This run uses the ASAP7 PDK with modified .lib files. The gates' delay, capacitance and power values were changed, so the results differ from those of the original ASAP7. The other PDK files (.lef, .gds, wire RC) are unchanged.

[config.mk]
export PLATFORM = asap7
export DESIGN_NAME = gf3m_digit_mult
export DESIGN_NICKNAME = d
export VERILOG_FILES = /design/src/rtl/gf3m_pkg.sv /design/src/rtl/gf3m_horner_step.sv /design/src/rtl/gf3m_digit_mult.sv
export SDC_FILE = /design/constraint.sdc
export NUM_CORES = 2
export LEC_CHECK = 0
export BUFFER_PORTS_ARGS = -buffer_cell BUFx4_ASAP7_75t_R
export CAP_MARGIN = 0
export CORE_MARGIN = 1.5
export CORE_UTILIZATION = 45
export CORNER = TC
export CTS_BUF_LIST = BUFx16f_ASAP7_75t_R
export CTS_CLUSTER_DIAMETER = 20
export CTS_CLUSTER_SIZE = 30
export DETAILED_ROUTE_END_ITERATION = 10
export PLACE_DENSITY = 0.69
export SLEW_MARGIN = 30
export SYNTH_ARGS = -nofsm -noshare
export SYNTH_HDL_FRONTEND = slang
export SYNTH_SLANG_ARGS = --single-unit
export TC_NLDM_LIB_FILES = /design/modified/asap7sc7p5t_AO_RVT_TT_nldm_211120.lib /design/modified/asap7sc7p5t_INVBUF_RVT_TT_nldm_220122.lib /design/modified/asap7sc7p5t_OA_RVT_TT_nldm_211120.lib /design/modified/asap7sc7p5t_SIMPLE_RVT_TT_nldm_211120.lib /design/modified/asap7sc7p5t_SEQ_RVT_TT_nldm_220123.lib
[constraint.sdc]
# times in ps, capacitances in fF
create_clock -name clk -period 770 [get_ports clk]
set_input_delay 77 -clock clk [delete_from_list [all_inputs] [get_ports clk]]
set_output_delay 77 -clock clk [all_outputs]
set_load 1 [all_outputs]
[src/rtl/gf3m_pkg.sv]
// Shared definitions for the GF(3^M) digit-serial multiplier.
//  - Trit codes: 00=0, 01=1, 10=2. The code 11 is read as 0 by every helper.
//  - Element helpers work on a fixed maximum-width vector elem_t.
//    Callers zero-extend their M-trit values into elem_t and truncate the result.
//  - The field parameters (m, k) are passed as arguments.
//    At every call site they are elaboration-time constants, so the loops unroll to wiring.
//  - Reduction uses x^m == 2x^k + 1, since p(x) = x^m + x^k + 2 over GF(3).
package gf3m_pkg;

    localparam int TRIT_W = 2;
    localparam int MAX_M  = 256;

    localparam logic [TRIT_W-1:0] T0 = 2'b00;
    localparam logic [TRIT_W-1:0] T1 = 2'b01;
    localparam logic [TRIT_W-1:0] T2 = 2'b10;

    typedef logic [TRIT_W*MAX_M-1:0] elem_t;

    typedef enum logic [1:0] {
        ST_IDLE = 2'd0,
        ST_RUN  = 2'd1,
        ST_DONE = 2'd2
    } state_t;

    function automatic logic [TRIT_W-1:0] trit_canon(input logic [TRIT_W-1:0] t);
        return (t == 2'b11) ? T0 : t;
    endfunction

    function automatic logic [TRIT_W-1:0] trit_add(input logic [TRIT_W-1:0] x,
                                                   input logic [TRIT_W-1:0] y);
        logic [2:0] s;
        s = {1'b0, trit_canon(x)} + {1'b0, trit_canon(y)};
        if (s >= 3'd3) s = s - 3'd3;
        return s[1:0];
    endfunction

    // Nonzero trits are +/-1, so the product is 1 when the signs match and 2 otherwise.
    function automatic logic [TRIT_W-1:0] trit_mul(input logic [TRIT_W-1:0] x,
                                                   input logic [TRIT_W-1:0] y);
        logic [TRIT_W-1:0] cx, cy;
        cx = trit_canon(x);
        cy = trit_canon(y);
        if (cx == T0 || cy == T0) return T0;
        return (cx == cy) ? T1 : T2;
    endfunction

    function automatic elem_t elem_add(input elem_t x, input elem_t y);
        elem_t r;
        for (int i = 0; i < MAX_M; i++)
            r[TRIT_W*i +: TRIT_W] = trit_add(x[TRIT_W*i +: TRIT_W], y[TRIT_W*i +: TRIT_W]);
        return r;
    endfunction

    // Multiplies e by x and reduces modulo p(x).
    // Trit m-1 shifts out into x^m, which folds back as 2x^k + 1.
    function automatic elem_t elem_mul_x_mod(input elem_t e, input int m, input int k);
        elem_t             r;
        logic [TRIT_W-1:0] top;
        r   = '0;
        top = trit_canon(e[TRIT_W*(m-1) +: TRIT_W]);
        for (int i = 1; i < MAX_M; i++)
            if (i < m) r[TRIT_W*i +: TRIT_W] = trit_canon(e[TRIT_W*(i-1) +: TRIT_W]);
        r[TRIT_W-1:0]        = top;
        r[TRIT_W*k +: TRIT_W] = trit_add(r[TRIT_W*k +: TRIT_W], trit_mul(top, T2));
        return r;
    endfunction

endpackage

[src/rtl/gf3m_horner_step.sv]
// One combinational Horner step of the digit-serial multiplier:
//     acc_out = acc_in * x mod p(x) + a * digit
// Ports:
//     acc_in   in   2*M  running accumulator
//     a        in   2*M  operand A (11 trits read as 0)
//     digit    in   2    current trit of B
//     acc_out  out  2*M  updated accumulator (canonical trits only)
module gf3m_horner_step
    import gf3m_pkg::*;
#(
    parameter int M = 97,
    parameter int K = 12
) (
    input  logic [2*M-1:0] acc_in,
    input  logic [2*M-1:0] a,
    input  logic [1:0]     digit,
    output logic [2*M-1:0] acc_out
);

    localparam int W = 2*M;

    logic [W-1:0] shifted;
    logic [W-1:0] prod;

    assign shifted = W'(elem_mul_x_mod(elem_t'(acc_in), M, K));

    for (genvar gi = 0; gi < M; gi++) begin : g_scale
        assign prod[2*gi +: 2] = trit_mul(a[2*gi +: 2], digit);
    end

    assign acc_out = W'(elem_add(elem_t'(shifted), elem_t'(prod)));

endmodule

[src/rtl/gf3m_digit_mult.sv]
// Digit-serial GF(3^M) multiplier, C = A*B mod (x^M + x^K + 2).
// B is consumed most-significant trit first, D trits per cycle (Horner).
// The result is ready NCYC = ceil(M/D) cycles after the operands are accepted.
//
// Optional macro GF3M_MAC_EN:
//     Adds an addend port; the result becomes c = A*B + addend.
//     The addend is latched together with A and B.
//
// Ports:
//     clk        in   1    clock
//     reset      in   1    synchronous, active-low
//     in_valid   in   1    a/b (and addend) valid
//     in_ready   out  1    high only while idle
//     a, b       in   2*M  operands, trit i in bits [2i+1:2i]
//     addend     in   2*M  GF3M_MAC_EN only
//     out_valid  out  1    c holds a result
//     out_ready  in   1    consumer takes c
//     c          out  2*M  result
module gf3m_digit_mult
    import gf3m_pkg::*;
#(
    parameter int M = 97,
    parameter int K = 12,
    parameter int D = 3
) (
    input  logic           clk,
    input  logic           reset,
    input  logic           in_valid,
    output logic           in_ready,
    input  logic [2*M-1:0] a,
    input  logic [2*M-1:0] b,
`ifdef GF3M_MAC_EN
    input  logic [2*M-1:0] addend,
`endif
    output logic           out_valid,
    input  logic           out_ready,
    output logic [2*M-1:0] c
);

    localparam int W     = 2*M;
    localparam int NCYC  = (M + D - 1) / D;
    localparam int BP    = 2*D*NCYC;
    localparam int CNT_W = (NCYC > 1) ? $clog2(NCYC) : 1;

    state_t           state_reg, state_next;
    logic [W-1:0]     a_reg;
    logic [BP-1:0]    b_reg;      // B zero-padded at the top; shifted left as digits are used
    logic [W-1:0]     acc_reg;
    logic [W-1:0]     c_reg;
    logic [CNT_W-1:0] cnt_reg;
    logic             last_cycle;
    logic [W-1:0]     acc_chain [0:D];
    logic [W-1:0]     c_next;
`ifdef GF3M_MAC_EN
    logic [W-1:0]     addend_reg;
`endif

    assign last_cycle = (cnt_reg == CNT_W'(NCYC - 1));

    // The D steps of one cycle chain combinationally.
    // The top of b_reg always holds the highest unconsumed trit.
    assign acc_chain[0] = acc_reg;
    for (genvar gi = 0; gi < D; gi++) begin : g_step
        gf3m_horner_step #(.M(M), .K(K)) u_step (
            .acc_in  (acc_chain[gi]),
            .a       (a_reg),
            .digit   (b_reg[BP-1-2*gi -: 2]),
            .acc_out (acc_chain[gi+1])
        );
    end

`ifdef GF3M_MAC_EN
    assign c_next = W'(elem_add(elem_t'(acc_chain[D]), elem_t'(addend_reg)));
`else
    assign c_next = acc_chain[D];
`endif

    always_ff @(posedge clk) begin
        if (!reset) state_reg <= ST_IDLE;
        else        state_reg <= state_next;
    end

    always_comb begin
        state_next = state_reg;
        in_ready   = 1'b0;
        out_valid  = 1'b0;
        case (state_reg)
            ST_IDLE: begin
                in_ready = 1'b1;
                if (in_valid) state_next = ST_RUN;
            end
            ST_RUN: begin
                if (last_cycle) state_next = ST_DONE;
            end
            ST_DONE: begin
                out_valid = 1'b1;
                if (out_ready) state_next = ST_IDLE;
            end
            default: state_next = ST_IDLE;
        endcase
    end

    always_ff @(posedge clk) begin
        if (!reset) begin
            a_reg      <= '0;
            b_reg      <= '0;
            acc_reg    <= '0;
            c_reg      <= '0;
            cnt_reg    <= '0;
`ifdef GF3M_MAC_EN
            addend_reg <= '0;
`endif
        end else begin
            case (state_reg)
                ST_IDLE: begin
                    if (in_valid) begin
                        a_reg      <= a;
                        b_reg      <= BP'(b);
                        acc_reg    <= '0;
                        cnt_reg    <= '0;
`ifdef GF3M_MAC_EN
                        addend_reg <= addend;
`endif
                    end
                end
                ST_RUN: begin
                    acc_reg <= acc_chain[D];
                    b_reg   <= b_reg << (2*D);
                    cnt_reg <= cnt_reg + CNT_W'(1);
                    if (last_cycle) c_reg <= c_next;
                end
                default: ;
            endcase
        end
    end

    assign c = c_reg;

endmodule

[asap7_excerpts/config.mk]
# From asap7/config.mk (excerpt)
# A value set with ?= is a default, which the design's own settings replace.
export DONT_USE_CELLS          = *x1p*_ASAP7* *xp*_ASAP7*
export DONT_USE_CELLS          += SDF* ICG*
export MIN_ROUTING_LAYER       ?= M2
export MIN_CLK_ROUTING_LAYER   ?= M4
export MAX_ROUTING_LAYER       ?= M7
[asap7_excerpts/tech.lef]
# From asap7/lef/asap7_tech_1x_201209.lef (excerpt)
LAYER M2
  TYPE ROUTING ;
  DIRECTION HORIZONTAL ;
  WIDTH 0.018 ;
  PITCH 0.045 0.036 ;
END M2
LAYER M3
  TYPE ROUTING ;
  DIRECTION VERTICAL ;
  PITCH 0.036 ;
  WIDTH 0.018 ;
END M3
LAYER M4
  TYPE ROUTING ;
  DIRECTION HORIZONTAL ;
  PITCH 0.048 ;
  WIDTH 0.024 ;
END M4
LAYER M5
  TYPE ROUTING ;
  DIRECTION VERTICAL ;
  PITCH 0.048 ;
  WIDTH 0.024 ;
END M5
LAYER M6
  TYPE ROUTING ;
  DIRECTION HORIZONTAL ;
  PITCH 0.064 ;
  WIDTH 0.032 ;
END M6
LAYER M7
  TYPE ROUTING ;
  DIRECTION VERTICAL ;
  PITCH 0.064 ;
  WIDTH 0.032 ;
  TYPE ROUTING ;
  DIRECTION VERTICAL ;
END M7
# From asap7/lef/asap7sc7p5t_28_R_1x_220121a.lef (excerpt)
SITE asap7sc7p5t
  CLASS CORE ;
  SIZE 0.054 BY 0.270 ;
END asap7sc7p5t
[asap7_excerpts/setRC.tcl]
# From asap7/setRC.tcl (excerpt)
# kohm/um and fF/um, for estimates until the routed wires are extracted.
set_layer_rc -layer M2 -resistance 4.62311E-02 -capacitance 1.84542E-01
set_layer_rc -layer M3 -resistance 3.63251E-02 -capacitance 1.53955E-01
set_layer_rc -layer M4 -resistance 2.03083E-02 -capacitance 1.89434E-01
set_layer_rc -layer M5 -resistance 1.93005E-02 -capacitance 1.71593E-01
set_layer_rc -layer M6 -resistance 1.18619E-02 -capacitance 1.76146E-01
set_layer_rc -layer M7 -resistance 1.25311E-02 -capacitance 1.47030E-01
set_wire_rc -signal -resistance 3.23151E-02 -capacitance 1.73323E-01
set_wire_rc -clock -resistance 5.13971E-02 -capacitance 1.44549E-01
[asap7_excerpts/modified/cells.lib]
/* modified .lib (not the original values) */
/* Excerpt of the modified library that the flow read. It holds, for a selection of cell families,
   the type with the most total area after synthesis. It also covers part of the worst setup path
   after synthesis. Delay tables are given for some arcs of that path, cut to the rows and columns
   near its slews and loads. Where several tables fit an arc's edges, the slowest sets its delay;
   tables that set no delay on this path are left out. Further tables are examples, with their first
   few index points only. All files have the units and conditions of the first. Everything else is
   left out. */
/* /design/modified/asap7sc7p5t_AO_RVT_TT_nldm_211120.lib (modified) */
library (asap7sc7p5t_AO_RVT_TT_nldm_211120) {
  delay_model : table_lookup;
  capacitive_load_unit (1,ff);
  leakage_power_unit : "1pW";
  time_unit : "1ps";
  voltage_unit : "1V";
  nom_voltage : 0.7;
  lu_table_template (delay_template_7x7_x1) {
    variable_1 : input_net_transition;
    variable_2 : total_output_net_capacitance;
  }
  cell (AO21x1_ASAP7_75t_R) {
    area : 0.08748;
    leakage_power () {
      value : 84.9331;
    }
    pin (Y) {
      direction : output;
      function : "(A1 * A2) + (B)";
    }
    pin (A1) {
      direction : input;
      capacitance : 0.400338;
    }
    pin (A2) {
      direction : input;
      capacitance : 0.410414;
    }
    pin (B) {
      direction : input;
      capacitance : 0.410931;
    }
  }
  cell (AOI211x1_ASAP7_75t_R) {
    area : 0.17496;
    pin (Y) {
      direction : output;
      function : "(!A1 * !B * !C) + (!A2 * !B * !C)";
      timing () {
        related_pin : "C";
        timing_sense : negative_unate;
        timing_type : combinational;
        when : "(!A1 * A2 * !B)";
        cell_rise (delay_template_7x7_x1) {
          index_1 ("10, 20, 40");
          index_2 ("0.72, 1.44");
          values ( \
            "15.1841, 20.0963", \
            "18.5253, 23.4109", \
            "23.2673, 29.5928" \
          );
        }
      }
    }
    pin (A1) {
      direction : input;
      capacitance : 0.591373;
    }
    pin (A2) {
      direction : input;
      capacitance : 0.651642;
    }
    pin (B) {
      direction : input;
      capacitance : 0.634084;
    }
    pin (C) {
      direction : input;
      capacitance : 0.694217;
    }
  }
}
/* /design/modified/asap7sc7p5t_INVBUF_RVT_TT_nldm_220122.lib (modified) */
library (asap7sc7p5t_INVBUF_RVT_TT_nldm_211120) {
  lu_table_template (delay_template_7x7_x1) {
    variable_1 : input_net_transition;
    variable_2 : total_output_net_capacitance;
  }
  power_lut_template (power_template_7x7_x1) {
    variable_1 : input_transition_time;
    variable_2 : total_output_net_capacitance;
  }
  cell (BUFx2_ASAP7_75t_R) {
    area : 0.0729;
    leakage_power () {
      value : 72.3058;
    }
    pin (Y) {
      direction : output;
      function : "A";
      internal_power () {
        related_pin : "A";
        rise_power (power_template_7x7_x1) {
          index_1 ("5, 10");
          index_2 ("1.44, 2.88");
          values ( \
            "0.199862, 0.20942", \
            "0.19567, 0.204434" \
          );
        }
      }
    }
    pin (A) {
      direction : input;
      capacitance : 0.438109;
    }
  }
  cell (BUFx3_ASAP7_75t_R) {
    area : 0.08748;
    pin (Y) {
      direction : output;
      function : "A";
      timing () {
        related_pin : "A";
        timing_sense : positive_unate;
        timing_type : combinational;
        cell_fall (delay_template_7x7_x1) {
          index_1 ("10, 20");
          index_2 ("2.88, 5.76");
          values ( \
            "37.4308, 44.269", \
            "44.1102, 50.9105" \
          );
        }
      }
    }
    pin (A) {
      direction : input;
      capacitance : 0.516264;
    }
  }
  cell (INVx1_ASAP7_75t_R) {
    area : 0.04374;
    leakage_power () {
      value : 22.5099;
    }
    pin (Y) {
      direction : output;
      function : "!A";
      timing () {
        related_pin : "A";
        timing_sense : negative_unate;
        timing_type : combinational;
        cell_rise (delay_template_7x7_x1) {
          index_1 ("5, 10");
          index_2 ("0.72, 1.44, 2.88");
          values ( \
            "8.01229, 11.4158, 18.0676", \
            "10.0913, 13.4744, 20.083" \
          );
        }
      }
    }
    pin (A) {
      direction : input;
      capacitance : 0.669522;
    }
  }
}
/* /design/modified/asap7sc7p5t_OA_RVT_TT_nldm_211120.lib (modified) */
library (asap7sc7p5t_OA_RVT_TT_nldm_211120) {
  lu_table_template (delay_template_7x7_x1) {
    variable_1 : input_net_transition;
    variable_2 : total_output_net_capacitance;
  }
  power_lut_template (power_template_7x7_x1) {
    variable_1 : input_transition_time;
    variable_2 : total_output_net_capacitance;
  }
  cell (OA211x2_ASAP7_75t_R) {
    area : 0.11664;
    leakage_power () {
      value : 72.8852;
    }
    pin (Y) {
      direction : output;
      function : "(A1 * B * C) + (A2 * B * C)";
      timing () {
        related_pin : "B";
        timing_sense : positive_unate;
        timing_type : combinational;
        when : "(A1 * A2 * C)";
        cell_fall (delay_template_7x7_x1) {
          index_1 ("5, 10, 20");
          index_2 ("1.44, 2.88");
          values ( \
            "44.2134, 49.2649", \
            "46.4126, 51.5064", \
            "50.5711, 55.6403" \
          );
        }
      }
      internal_power () {
        related_pin : "C";
        when : "(!A1 * A2 * B)";
        rise_power (power_template_7x7_x1) {
          index_1 ("5, 10, 20");
          index_2 ("1.44, 2.88");
          values ( \
            "0.114944, 0.11872", \
            "0.11374, 0.117601", \
            "0.112883, 0.116447" \
          );
        }
      }
    }
    pin (A1) {
      direction : input;
      capacitance : 0.390474;
    }
    pin (A2) {
      direction : input;
      capacitance : 0.413526;
    }
    pin (B) {
      direction : input;
      capacitance : 0.31505;
    }
    pin (C) {
      direction : input;
      capacitance : 0.323563;
    }
  }
}
/* /design/modified/asap7sc7p5t_SIMPLE_RVT_TT_nldm_211120.lib (modified) */
library (asap7sc7p5t_SIMPLE_RVT_TT_nldm_211120) {
  lu_table_template (delay_template_7x7_x1) {
    variable_1 : input_net_transition;
    variable_2 : total_output_net_capacitance;
  }
  cell (AND2x2_ASAP7_75t_R) {
    area : 0.08748;
    leakage_power () {
      value : 89.8716;
    }
    pin (Y) {
      direction : output;
      function : "(A * B)";
      timing () {
        related_pin : "A";
        timing_sense : positive_unate;
        timing_type : combinational;
        cell_rise (delay_template_7x7_x1) {
          index_1 ("5, 10");
          index_2 ("1.44, 2.88");
          values ( \
            "37.4773, 44.388", \
            "39.8134, 46.7033" \
          );
        }
      }
    }
    pin (A) {
      direction : input;
      capacitance : 0.372161;
    }
    pin (B) {
      direction : input;
      capacitance : 0.405268;
    }
  }
  cell (NAND2x1_ASAP7_75t_R) {
    area : 0.08748;
    leakage_power () {
      value : 47.4425;
    }
    pin (Y) {
      direction : output;
      function : "(!A) + (!B)";
      timing () {
        related_pin : "A";
        timing_sense : negative_unate;
        timing_type : combinational;
        cell_rise (delay_template_7x7_x1) {
          index_1 ("5, 10");
          index_2 ("0.72, 1.44, 2.88");
          values ( \
            "19.3014, 24.8148, 35.5684", \
            "22.492, 28.1864, 38.9041" \
          );
        }
      }
    }
    pin (A) {
      direction : input;
      capacitance : 0.910968;
    }
    pin (B) {
      direction : input;
      capacitance : 0.911105;
    }
  }
  cell (NOR2x1_ASAP7_75t_R) {
    area : 0.08748;
    leakage_power () {
      value : 56.6233;
    }
    pin (Y) {
      direction : output;
      function : "(!A * !B)";
      timing () {
        related_pin : "A";
        timing_sense : negative_unate;
        timing_type : combinational;
        cell_rise (delay_template_7x7_x1) {
          index_1 ("5, 10, 20");
          index_2 ("0.72, 1.44");
          values ( \
            "13.1046, 17.066", \
            "15.2276, 19.2204", \
            "18.5984, 23.0413" \
          );
        }
      }
    }
    pin (A) {
      direction : input;
      capacitance : 1.06144;
    }
    pin (B) {
      direction : input;
      capacitance : 1.07821;
    }
  }
  cell (OR3x1_ASAP7_75t_R) {
    area : 0.08748;
    leakage_power () {
      value : 66.187;
    }
    pin (Y) {
      direction : output;
      function : "(A) + (B) + (C)";
      timing () {
        related_pin : "C";
        timing_sense : positive_unate;
        timing_type : combinational;
        cell_fall (delay_template_7x7_x1) {
          index_1 ("5, 10");
          index_2 ("0.72, 1.44");
          values ( \
            "31.8751, 35.9507", \
            "33.1444, 37.2447" \
          );
        }
      }
    }
    pin (A) {
      direction : input;
      capacitance : 0.496868;
    }
    pin (B) {
      direction : input;
      capacitance : 0.464572;
    }
    pin (C) {
      direction : input;
      capacitance : 0.464812;
    }
  }
  cell (XNOR2x1_ASAP7_75t_R) {
    area : 0.17496;
    pin (Y) {
      direction : output;
      function : "(A * B) + (!A * !B)";
      timing () {
        related_pin : "B";
        timing_sense : positive_unate;
        timing_type : combinational;
        when : "A";
        cell_fall (delay_template_7x7_x1) {
          index_1 ("5, 10, 20, 40");
          index_2 ("0.72, 1.44");
          values ( \
            "33.8339, 38.6108", \
            "37.3934, 42.1138", \
            "44.2572, 48.9852", \
            "55.5668, 60.3819" \
          );
        }
      }
    }
    pin (A) {
      direction : input;
      capacitance : 1.62593;
    }
    pin (B) {
      direction : input;
      capacitance : 1.62249;
    }
  }
  cell (XNOR2x2_ASAP7_75t_R) {
    area : 0.16038;
    leakage_power () {
      value : 122.999;
    }
    pin (Y) {
      direction : output;
      function : "(A * B) + (!A * !B)";
    }
    pin (A) {
      direction : input;
      capacitance : 1.04074;
    }
    pin (B) {
      direction : input;
      capacitance : 1.00617;
    }
  }
}
/* /design/modified/asap7sc7p5t_SEQ_RVT_TT_nldm_220123.lib (modified) */
library (asap7sc7p5t_SEQ_RVT_TT_nldm_220123) {
  lu_table_template (delay_template_7x7) {
    variable_1 : input_net_transition;
    variable_2 : total_output_net_capacitance;
  }
  power_lut_template (passive_power_template_7x1) {
    variable_1 : input_transition_time;
  }
  cell (DFFHQNx1_ASAP7_75t_R) {
    area : 0.2916;
    leakage_power () {
      value : 211.358;
    }
    pin (QN) {
      direction : output;
      function : "IQN";
      timing () {
        related_pin : "CLK";
        timing_sense : non_unate;
        timing_type : rising_edge;
        cell_fall (delay_template_7x7) {
          index_1 ("5, 10");
          index_2 ("0.72, 1.44, 2.88");
          values ( \
            "50.3901, 56.1983, 65.4288", \
            "52.3202, 58.1268, 67.3582" \
          );
        }
      }
    }
    pin (CLK) {
      direction : input;
      capacitance : 0.498473;
      internal_power () {
        when : "(!D * !QN)";
        fall_power (passive_power_template_7x1) {
          index_1 ("5, 10");
          values ( \
            "0.390209, 0.387875" \
          );
        }
      }
    }
    pin (D) {
      direction : input;
      capacitance : 0.586763;
    }
    ff (IQN,IQNN) {
      clocked_on : "CLK";
      next_state : "!D";
    }
  }
}
The following results are with the modified .lib, not the original.
* Cells and area after synthesis, for the excerpt's cell types
** Instances and area
- DFFHQNx1 :: number 788, area 229.781 µm²
- OA211x2 :: number 775, area 90.396 µm²
- BUFx2 :: number 1130, area 82.377 µm²
- AND2x2 :: number 763, area 66.747 µm²
- AO21x1 :: number 705, area 61.673 µm²
- AOI211x1 :: number 335, area 58.612 µm²
- NAND2x1 :: number 644, area 56.337 µm²
- OR3x1 :: number 457, area 39.978 µm²
- INVx1 :: number 773, area 33.811 µm²
- XNOR2x2 :: number 121, area 19.406 µm²
- NOR2x1 :: number 199, area 17.409 µm²
- BUFx3 :: number 64, area 5.599 µm²
- XNOR2x1 :: number 5, area 0.875 µm²
- other types (37) :: number 3146, area 413.241 µm²
- all cells :: number 9905, area 1176.242 µm²

* Slew, load and delay along the worst setup path after synthesis
OpenSTA, ideal clock, no wires.
** Launch
- Path kind :: register to register
- Clock arrival at the launching flip-flop :: 0.0 ps
** Arcs
- DFFHQNx1 :: timing arc CLK -> QN, edge in and out rise -> fall, input slew 0.0 ps, load capacitance 1.92 fF, arc delay 57.3 ps
- BUFx12f :: timing arc A -> Y, edge in and out fall -> fall, input slew 31.4 ps, load capacitance 7.31 fF, arc delay 46.7 ps
- XNOR2x1 :: timing arc B -> Y, edge in and out fall -> fall, input slew 18.6 ps, load capacitance 1.38 fF, arc delay 47.6 ps
- BUFx6f :: timing arc A -> Y, edge in and out fall -> fall, input slew 31.5 ps, load capacitance 5.23 fF, arc delay 48.4 ps
- BUFx6f :: timing arc A -> Y, edge in and out fall -> fall, input slew 20.6 ps, load capacitance 4.25 fF, arc delay 41.0 ps
- BUFx3 :: timing arc A -> Y, edge in and out fall -> fall, input slew 17.6 ps, load capacitance 4.35 fF, arc delay 46.0 ps
- OA211x2 :: timing arc A1 -> Y, edge in and out fall -> fall, input slew 26.4 ps, load capacitance 0.63 fF, arc delay 43.6 ps
- AOI221x1 :: timing arc C -> Y, edge in and out fall -> rise, input slew 16.2 ps, load capacitance 4.32 fF, arc delay 41.5 ps
- XNOR2x2 :: timing arc A -> Y, edge in and out rise -> fall, input slew 73.4 ps, load capacitance 1.51 fF, arc delay 95.2 ps
- AO21x1 :: timing arc A2 -> Y, edge in and out fall -> fall, input slew 26.8 ps, load capacitance 0.46 fF, arc delay 27.0 ps
- OR3x1 :: timing arc C -> Y, edge in and out fall -> fall, input slew 9.9 ps, load capacitance 1.13 fF, arc delay 35.5 ps
- OA211x2 :: timing arc B -> Y, edge in and out fall -> fall, input slew 16.8 ps, load capacitance 0.69 fF, arc delay 46.6 ps
- AOI211x1 :: timing arc C -> Y, edge in and out fall -> rise, input slew 16.4 ps, load capacitance 0.76 fF, arc delay 17.6 ps
- AO32x1 :: timing arc B2 -> Y, edge in and out rise -> rise, input slew 26.3 ps, load capacitance 0.44 fF, arc delay 29.1 ps
- BUFx2 :: timing arc A -> Y, edge in and out rise -> rise, input slew 13.8 ps, load capacitance 0.59 fF, arc delay 33.2 ps
** At the end point
- Data arrival time :: 656.4 ps
- Required time :: 747.2 ps
- Path slack :: 90.8 ps

The following results are with the modified .lib, not the original.
==> reports/metrics.csv <==
metric,value,unit
globalplace.congestion,0.6276,
drc_errors,0,
final_min_period_over_clock_period,0.9849,
top_cells_by_count_synth,"BUFx2 (1130), DFFHQNx1 (788), OA211x2 (775)",
route.m3.wl,18.57,mm
mappedNetlistNets,10300,
ios,588,
wl_m4,5.994,mm
sequential_cell_area,230.0,µm²
timing.setup.tns,0,ps
path_common_cell,OA21x2,
num_vias,103000,
viasPerCell,9.479,
worstSkewPairLatency,173,ps
hold_class,primary input to flip-flop,
layout_overhead_on_the_synthesized_area,7.291,%
multi_input_comb_area,820.0,µm²
timing_hold_violations_final,0,
fp.dieH,54.13,µm
synth.lib_cells_used.distinct,50,
grt_max_degree,79,
cts_max_path_buffers,3,
placeableCoreArea,2593,µm²
layout.nets,10670,
post_synth_top_area_cell,DFFHQNx1,
slew-limit-headroom,0.2471,
track_usage,0.1488,
row_count,188,
place_hpwl,26.74,mm
worst-endpoint-required,917,ps
avgSynthCellArea,0.1188,µm²
p_leak,751.5,nW
setup_slack_after_layout,11.59,ps
vdd.ir_drop.worst,2.326,mV
run_status,"finished, final reports clean",
clockRootBuffer,BUFx16f,
critPathCaptureType,flip-flop,
netlist_instances,9905,
stdcell_area,1262,µm²
cell_area_after_synthesis,1176,µm²
antenna_cells,0,
critPathArrivalTime,906,ps
wirelength_m2,11.87,mm
largest_register_ffs,198,
final_antenna_net_count,0,
fmax,1319,MHz
critical_path.max_stage_delay,111,ps
critPathSlowestCell,DFFHQNx3,
synth_area_leaders,"DFFHQNx1 (20%), OA211x2 (7.7%), BUFx2 (7.0%)",
tightest_slew,240.9,ps
first_pass_grt_wire_length,54.33,mm
port_buffers,587,
crit_fanout,30,
synth_top_area_frac,0.1954,
detailedPlace.worstSlack,23.39,ps
route.top_layer_used,M7,
share_of_layout_cells_above_drive_strength_1,0.4159,
power.density_cell_area,3684,nW/µm²
critical_path_buf_inv_count,3,
average_wire_per_standard_cell,3.513,µm
ys.warnings.count,1,
drtPass1Iterations,6,
critical_path.cell_chain,INVx5 > BUFx6f > BUFx3 > AND4x1 > OA21x2 > OR3x1 > AND3x1 > AO211x2 > OA31x2 > AND2x2 > OR4x1 > OA211x2 > OA21x2,
routed_wirelength,38.17,mm
synth_seq_cells,788,
max_cap_viol_count,0,
type_of_the_setup_path_with_the_least_slack,flip-flop to flip-flop,
cp-start-kind,flip-flop,
post_layout_nonfiller_instances,10860,
floorplan.die_area,2930,µm²
floorplan.initialDensity,0.4536,
dpl-instance-area,1189,µm²
placed_cells_incl_taps,10070,
cts_made_buffers,34,
cts_max_level,2,
gr-total-overflow,0,
cts_tree,built,
sequential_area_share_after_synthesis,0.1954,
period_minus_slack,758.4,ps
yosys.cell_count.top_type,BUFx2,
setup_violations,0,
critical_path.top_delay_family,simple AND/OR/NAND/NOR gates,
clock_sinks,788,
drt_iter0_drc,2579,
final.hold.worst_slack,24.44,ps
filler_cell_count,12460,
final_max_slew_viols,0,
clkSlewWorstSetupHoldPaths,47,ps
die_width,54.13,µm
rsz0062_at_grt,false,
synth_flop_cell,DFFHQNx1,
grt_pass1_vias,90160,
async_reset_ff_frac,0,
timing.clock.skew,19.63,ps
==> per-layer routing <==
| layer | up-vias | GRT usage |
|---|---|---|
| M7 | - | 0.001603 |
| M5 | 47 | 0.03899 |
| M6 | 18 | 0.0005903 |
| M2 | 55820 | 0.3223 |
| M3 | 9074 | 0.3090 |
| M4 | 1196 | 0.05063 |
| M1 | 36830 | - |
==> cells by family (layout without fill, tap and decap cells) <==
group           Yosys count  in the layout  share of synthesized area
xor+xnor                238            238                    0.03251
compound gates         3772           3772                     0.4185
buf+inv                2002           2395                     0.1076
flops                   788            788                     0.1954
simple gates           3105           3105                     0.2460
==> timing repair <==
item | in CTS | in global routing
resized for setup | 0 | 8
hold buffers | 709 | 0
setup endpoints to repair | 0 | 15
setup buffers | 0 | 0
endpoints found under the hold margin | 403 | 0
==> tightest hold or removal path: stages <==
cell and delay (ps):
BUFx2 27, BUFx4 48, NAND2x1 25, OA211x2 33, AOI211x1 12
==> power breakdown <==
part           total [W]  internal, W  leakage, nW  switching (W)
registers        0.00108     0.000930          162       0.000152
clock network   0.000859     0.000389         10.9       0.000469
logic            0.00271      0.00121          578        0.00150
total            0.00465      0.00253          751        0.00212
==> metrics by stage <==
step	total power [W]	util
final	0.004649	0.4867
after CTS	0.004585	0.4841
after global routing	0.004795	0.4867
after detailed placement	0.003687	0.4584
after global placement	0.003636	0.4578
after floorplan	0.003344	-
==> layout make-up <==
class,count,share of cell area
Clock inverter,22,0.002542
Timing Repair Buffer,1562,0.1162
Inverter,775,0.02710
Multi-Input combinational cell,7115,0.6497
Sequential cell,788,0.1822
Clock buffer,36,0.009150
Tap cell,566,0.01308
==> worst paths after layout <==
path / from / to / slack, ps / depth (start not counted)
worst max-delay path: b_reg[197] / c[123] / 12 / 13
worst max register to register: b_reg[197] / c[123] / 12 / 13
worst min-delay path: b[175] / b_reg[175] / 24 / 5
worst min register to register: b_reg[134] / b_reg[134] / 61 / 1
==> placed cells by master, fill, tap and decap left out, types with 49 or more instances in the layout <==
cell type / n
INVx1: 777
BUFx2: 709
AO21x1: 705
AND2x2: 763
OR2x2: 59
OA221x2: 49
AO22x1: 121
AND4x1: 89
XNOR2x2: 121
BUFx6f: 111
AOI22x1: 151
NOR2x1: 199
XOR2x2: 112
OAI22x1: 64
AO31x2: 95
AND3x1: 394
AOI211x1: 335
NAND2x1: 643
BUFx4: 585
OR3x1: 457
BUFx3: 125
OA31x2: 122
DFFHQNx1: 782
AO32x1: 166
AOI221x1: 74
OA211x2: 775
AOI21x1: 220
AO221x1: 154
OA21x2: 441
AO211x2: 94
OR4x1: 316
NAND3x1: 96
OAI21x1: 189
Note: power is estimated with default switching activity, not from simulation.
